===== config.mk =====
export PLATFORM = ihp-sg13g2
export DESIGN_NAME = btn_tick_conditioner
export DESIGN_NICKNAME = d
export VERILOG_FILES = /design/src/rtl/btn_tick_conditioner.sv
export SDC_FILE = /design/constraint.sdc
export NUM_CORES = 1
export LEC_CHECK = 0
export ABC_AREA = 1
export BUFFER_PORTS_ARGS = -buffer_cell sg13g2_buf_2
export CORE_ASPECT_RATIO = 0.9
export CORE_UTILIZATION = 60
export CTS_CLUSTER_DIAMETER = 50
export DETAILED_ROUTE_END_ITERATION = 7
export GPL_ROUTABILITY_DRIVEN = 0
export PLACE_DENSITY = 0.81
export RECOVER_POWER = 100
export SETUP_SLACK_MARGIN = 0.1
export SKIP_CTS_REPAIR_TIMING = 1
export SLEW_MARGIN = 0
export SYNTH_ARGS = -nofsm -noshare
export SYNTH_HDL_FRONTEND = slang
export SYNTH_SLANG_ARGS = --single-unit

===== constraint.sdc =====
create_clock -name clk -period 2.4 [get_ports clk]
set_input_delay 0.12 -clock clk [delete_from_list [all_inputs] [get_ports clk]]
set_output_delay 0.12 -clock clk [all_outputs]
set_load 0.005 [all_outputs]

===== src/rtl/btn_tick_conditioner.sv =====
// btn_tick_conditioner: button synchronizer/debouncer, press pulse, periodic
// shift-enable tick and held shift bit. Optional macro: BTN_TICK_PRESS_CNT_EN.
module btn_tick_conditioner #(
    parameter int DEBOUNCE_CYCLES = 1_250_000,
    parameter int TICK_CYCLES     = 125_000_000
) (
    input  logic       clk,
    input  logic       rst,
    input  logic       btn_in,
    output logic       btn_level,
    output logic       btn_press,
    output logic       tick,
    output logic       shift_bit,
    output logic [7:0] press_cnt
);

    localparam int DBW = (DEBOUNCE_CYCLES > 1) ? $clog2(DEBOUNCE_CYCLES) : 1;
    localparam int TKW = $clog2(TICK_CYCLES);

    localparam logic [DBW-1:0] DB_LAST = DBW'(DEBOUNCE_CYCLES - 1);
    localparam logic [TKW-1:0] TK_LAST = TKW'(TICK_CYCLES - 1);

    typedef enum logic [1:0] {
        IDLE,
        DB_HIGH,
        PRESSED,
        DB_LOW
    } state_e;

    state_e           state_q;
    logic             s1_q;
    logic             s2_q;
    logic [DBW-1:0]   db_cnt_q;
    logic             level_q;
    logic             press_q;
    logic [TKW-1:0]   tick_cnt_q;
    logic [TKW-1:0]   tick_cnt_d;
    logic             shift_q;
    logic             tick_w;

    // Two-flop synchronizer for the asynchronous button input
    always_ff @(posedge clk) begin
        if (rst) begin
            s1_q <= 1'b0;
            s2_q <= 1'b0;
        end else begin
            s1_q <= btn_in;
            s2_q <= s1_q;
        end
    end

    // Debounce FSM with registered level and one-cycle press pulse
    always_ff @(posedge clk) begin
        if (rst) begin
            state_q  <= IDLE;
            db_cnt_q <= '0;
            level_q  <= 1'b0;
            press_q  <= 1'b0;
        end else begin
            press_q <= 1'b0;
            case (state_q)
                IDLE: begin
                    if (s2_q) begin
                        state_q  <= DB_HIGH;
                        db_cnt_q <= '0;
                    end
                end
                DB_HIGH: begin
                    if (!s2_q) begin
                        state_q <= IDLE;
                    end else if (db_cnt_q == DB_LAST) begin
                        state_q <= PRESSED;
                        level_q <= 1'b1;
                        press_q <= 1'b1;
                    end else begin
                        db_cnt_q <= db_cnt_q + DBW'(1);
                    end
                end
                PRESSED: begin
                    if (!s2_q) begin
                        state_q  <= DB_LOW;
                        db_cnt_q <= '0;
                    end
                end
                DB_LOW: begin
                    if (s2_q) begin
                        state_q <= PRESSED;
                    end else if (db_cnt_q == DB_LAST) begin
                        state_q <= IDLE;
                        level_q <= 1'b0;
                    end else begin
                        db_cnt_q <= db_cnt_q + DBW'(1);
                    end
                end
                default: begin
                    state_q <= IDLE;
                end
            endcase
        end
    end

    // Free-running tick counter, wraps at TICK_CYCLES-1
    always_comb begin
        tick_cnt_d = tick_cnt_q + TKW'(1);
        if (tick_cnt_q == TK_LAST) begin
            tick_cnt_d = '0;
        end
    end

    // Tick counter register
    always_ff @(posedge clk) begin
        if (rst) begin
            tick_cnt_q <= '0;
        end else begin
            tick_cnt_q <= tick_cnt_d;
        end
    end

    // Tick is decoded purely from the counter register
    assign tick_w = (tick_cnt_q == TK_LAST);

    // Shift bit: a press sets it, a tick consumes it; press wins a tie
    // so a press landing on a tick is presented at the following tick
    always_ff @(posedge clk) begin
        if (rst) begin
            shift_q <= 1'b0;
        end else if (press_q) begin
            shift_q <= 1'b1;
        end else if (tick_w) begin
            shift_q <= 1'b0;
        end
    end

`ifdef BTN_TICK_PRESS_CNT_EN
    logic [7:0] press_cnt_q;

    // Accepted-press counter, wraps naturally at 8 bits
    always_ff @(posedge clk) begin
        if (rst) begin
            press_cnt_q <= 8'd0;
        end else if (press_q) begin
            press_cnt_q <= press_cnt_q + 8'd1;
        end
    end

    assign press_cnt = press_cnt_q;
`else
    assign press_cnt = 8'd0;
`endif

    assign btn_level = level_q;
    assign btn_press = press_q;
    assign tick      = tick_w;
    assign shift_bit = shift_q;

endmodule


==> out/qor.csv <==
stage;metric;value;unit
status;status;finished, final reports clean;
sta;finalSetupViolations;0;
clock_network;clk_path_buf_depth;2;
floorplanning;n_taps;0;
worst_setup_path;cp_data_required_time;2500;ps
place;numPortBuffers;6;
grt;grt_max_degree;9;
place;dp_hpwl;5900;µm
sta;worst_case_setup_margin_in_the_final_layout;315;ps
routing;first_iter_violations;117;
sta;drv_fanout;0;
clock_network;cts_htree_levels;3;
synthesis;synthDistinctLibCells;28;
grt;global_route_wire_length_before_repair;12900;µm
grt;groute.usage.overall;0.0680;
power_and_ir_drop;worst_ir_drop_vdd;1.99;mV
floorplanning;dieArea;16300;µm²
finish;number_of_non_filler_instances_in_the_completed_layout;425;
power_and_ir_drop;power_per_cell_area;278;nW/µm²
finish;utilization;0.712;
clock_network;clock_sink_count;55;
sta;final.period_utilization;0.869;
sta;rsz0062_at_grt;false;
synthesis;yosys.area_share.xor_xnor;0.00282;
routing;topRoutingLayerUsed;Metal4;
sta;worstMarginPinSlew;318;ps
floorplanning;die_x;133;µm
job;drv_cap;0;
place;placed_cells_incl_taps;414;
sta;fmax;480;MHz
worst_setup_path;critPathKind;reg -> reg;
synthesis;main_combinational_cell_family_by_area_after_synthesis;simple AND/OR/NAND/NOR gates;
sta;final_hold_viol_count;0;
routing;ant_nets;0;
synthesis;synth_sequential_area_ratio;0.523;
synthesis;syn_area;5150;µm²
sta;slew-limit-headroom;0.873;
floorplanning;chipHeight;123;µm
floorplanning;top_ports;15;
worst_setup_path;crit_arrival;2190;ps
routing;routed-via-count;2347;
finish;most-common-layout-cells;sg13g2_inv_1 (57), sg13g2_dfrbpq_1 (55), sg13g2_tiehi (55);
grt;grt-ovfl-total;0;
finish;fillers;416;
grt;first_global_vias;2349;
power_and_ir_drop;cellLeakagePower;0.158;µW
synthesis;syn_inst;350;
finish;design.final.nets;429;
finish;syn2layout_area_growth;11.6;%
floorplanning;design.core.area;8060;µm²
place;detailedPlace.worstSlack;370;ps
routing;dr_wl_metal4;278;µm
power_and_ir_drop;total_power;1600;µW
routing;routed-wl-metal3;2890;µm
routing;route.detailed.vias_per_inst;5.52;
routing;drt_drc_violations_left;0;
clock_network;clock_tree_from_tritoncts;done;
worst_setup_path;critPathCaptureType;flip-flop;
worst_setup_path;start_kind;flip-flop;
floorplanning;initial_utilization;0.638;
routing;first_pass_iters;4;
sta;drv_slew;0;
clock_network;clk_pin_slew;50;ps
routing;postRouteWirelength;7450;µm
synthesis;synth-warning-count;1;
synthesis;share_of_synthesized_cell_area_in_and_or_nand_and_nor_gates;0.302;
min_path;hold_class;in -> reg;
finish;insertedDiodeCount;0;
synthesis;postSynthRegisterBits;55;
finish;mostFrequentLayoutCell;sg13g2_inv_1;
clock_network;insertion_delay;230;ps
routing;routedWlPerCell;17.5;µm
synthesis;synth.mux.area_fraction;0;
worst_setup_path;max_fo_critical_path;5;
floorplanning;placement_rows;22;
synthesis;syn-mean-instance-area;14.7;µm²
grt;initial_antenna_violation_count;0;
routing;metal2Wirelength;4280;µm
sta;final_period_minus_worst_setup_slack;2090;ps
finish;layout-drive-gt1-share;0.0588;
sta;finalSetupTns;0;ps
sta;finClkSkew;7.42;ps
clock_network;clockRootBuffer;sg13g2_buf_4;
synthesis;fraction_of_the_mapped_netlist_area_in_compound_gates;0.0870;
clock_network;cts_inserted_buffers;9;
==> cells in the mapped netlist <==
cell type | number | area (µm²)
sg13g2_nor2b_2 | 2 | 25.4
sg13g2_buf_1 | 14 | 102
sg13g2_tielo | 1 | 7.26
sg13g2_inv_2 | 1 | 7.26
sg13g2_buf_4 | 1 | 14.5
sg13g2_a22oi_1 | 6 | 65.1
sg13g2_and3_1 | 3 | 38.1
sg13g2_o21ai_1 | 14 | 127
sg13g2_nand4_1 | 9 | 98.0
sg13g2_nor2b_1 | 9 | 81.6
sg13g2_nand3b_1 | 2 | 25.4
sg13g2_nand2b_1 | 1 | 9.07
sg13g2_nor3_1 | 29 | 263
sg13g2_a221oi_1 | 2 | 29.0
sg13g2_and4_1 | 1 | 14.5
sg13g2_nor4_1 | 7 | 76.2
sg13g2_nor2_2 | 2 | 21.8
sg13g2_dfrbpq_1 | 55 | 2690
sg13g2_nand2_2 | 5 | 54.4
sg13g2_nand2_1 | 36 | 261
sg13g2_nor2_1 | 46 | 334
sg13g2_and2_1 | 2 | 18.1
sg13g2_nand3_1 | 13 | 118
sg13g2_inv_1 | 55 | 299
sg13g2_xnor2_1 | 1 | 14.5
sg13g2_nor3_2 | 7 | 114
sg13g2_a21oi_1 | 25 | 227
sg13g2_tiehi | 1 | 7.26
==> metrics by stage <==
step	instance area [µm²]	hold slack, ps
final	5740	46.1
after global routing	5740	12.6
after CTS	5750	29.3
after detailed placement	5620	257
after global placement	5620	259
after floorplan	5590	210
==> worst max-delay path, cell delays in order, from the launching register on <==
cell             delay, ps
sg13g2_dfrbpq_1        200
sg13g2_nand2_2          80
sg13g2_nor2b_2          80
sg13g2_nand2_1         160
sg13g2_nor2_2          120
sg13g2_nand3_1         180
sg13g2_nor3_2          160
sg13g2_nand2_2         100
sg13g2_nor2_2          100
sg13g2_nand2_2          90
sg13g2_nor3_2          130
sg13g2_nand3_1         160
sg13g2_buf_1           110
sg13g2_inv_1            30
sg13g2_nand2_1          60
sg13g2_nand2_1          40
sg13g2_nand3b_1         80
sg13g2_a21oi_1          70
==> layout make-up <==
| type | count | area [µm²] | share of cell area |
|---|---|---|---|
| timing repair buffer | 19 | 142 | 0.0246 |
| tie | 63 | 457 | 0.0796 |
| clock inverter | 1 | 5.44 | 0.000948 |
| clock buffer | 9 | 131 | 0.0227 |
| sequential | 55 | 2690 | 0.469 |
| multi-input combinational | 222 | 2010 | 0.350 |
| inverter | 56 | 305 | 0.0531 |
==> registers in the layout, indices dropped and copies added (netlist names) <==
name / flops
s2_q: 1
shift_bit: 1
state_q: 2
db_cnt_q: 21
btn_press: 1
btn_level: 1
tick_cnt_q: 27
s1_q: 1
==> path summary, 6_finish.rpt <==
check                    from            to  slack [ps]  cells after the start
setup / recovery  db_cnt_q[1]  db_cnt_q[18]         310                     17
hold / removal         btn_in          s1_q          50                      2
setup reg to reg  db_cnt_q[1]  db_cnt_q[18]         310                     17
hold reg to reg          s1_q          s2_q         270                      1
==> power by group <==
part	total [µW]	internal, µW	switching, µW
clock	317	139	177
combinational	38.3	7.94	30.4
sequential	1240	1240	1.67
==> layer usage <==
layer / track usage / vias up
Metal1: - / 1276
Metal2: 0.185 / 1009
Metal3: 0.0964 / 62
Metal4: 0.000846 / 0
Metal5: 0 / -
==> cells by family (layout without fill, tap and decap cells) <==
| group | after synthesis | count (layout) |
|---|---|---|
| flip-flops | 55 | 55 |
| AO/OA/AOI/OAI | 47 | 47 |
| AND/OR/NAND/NOR | 174 | 174 |
| other | 2 | 63 |
| buffers and inverters | 71 | 85 |
| XOR/XNOR | 1 | 1 |
(Power assumes the default switching activity.)
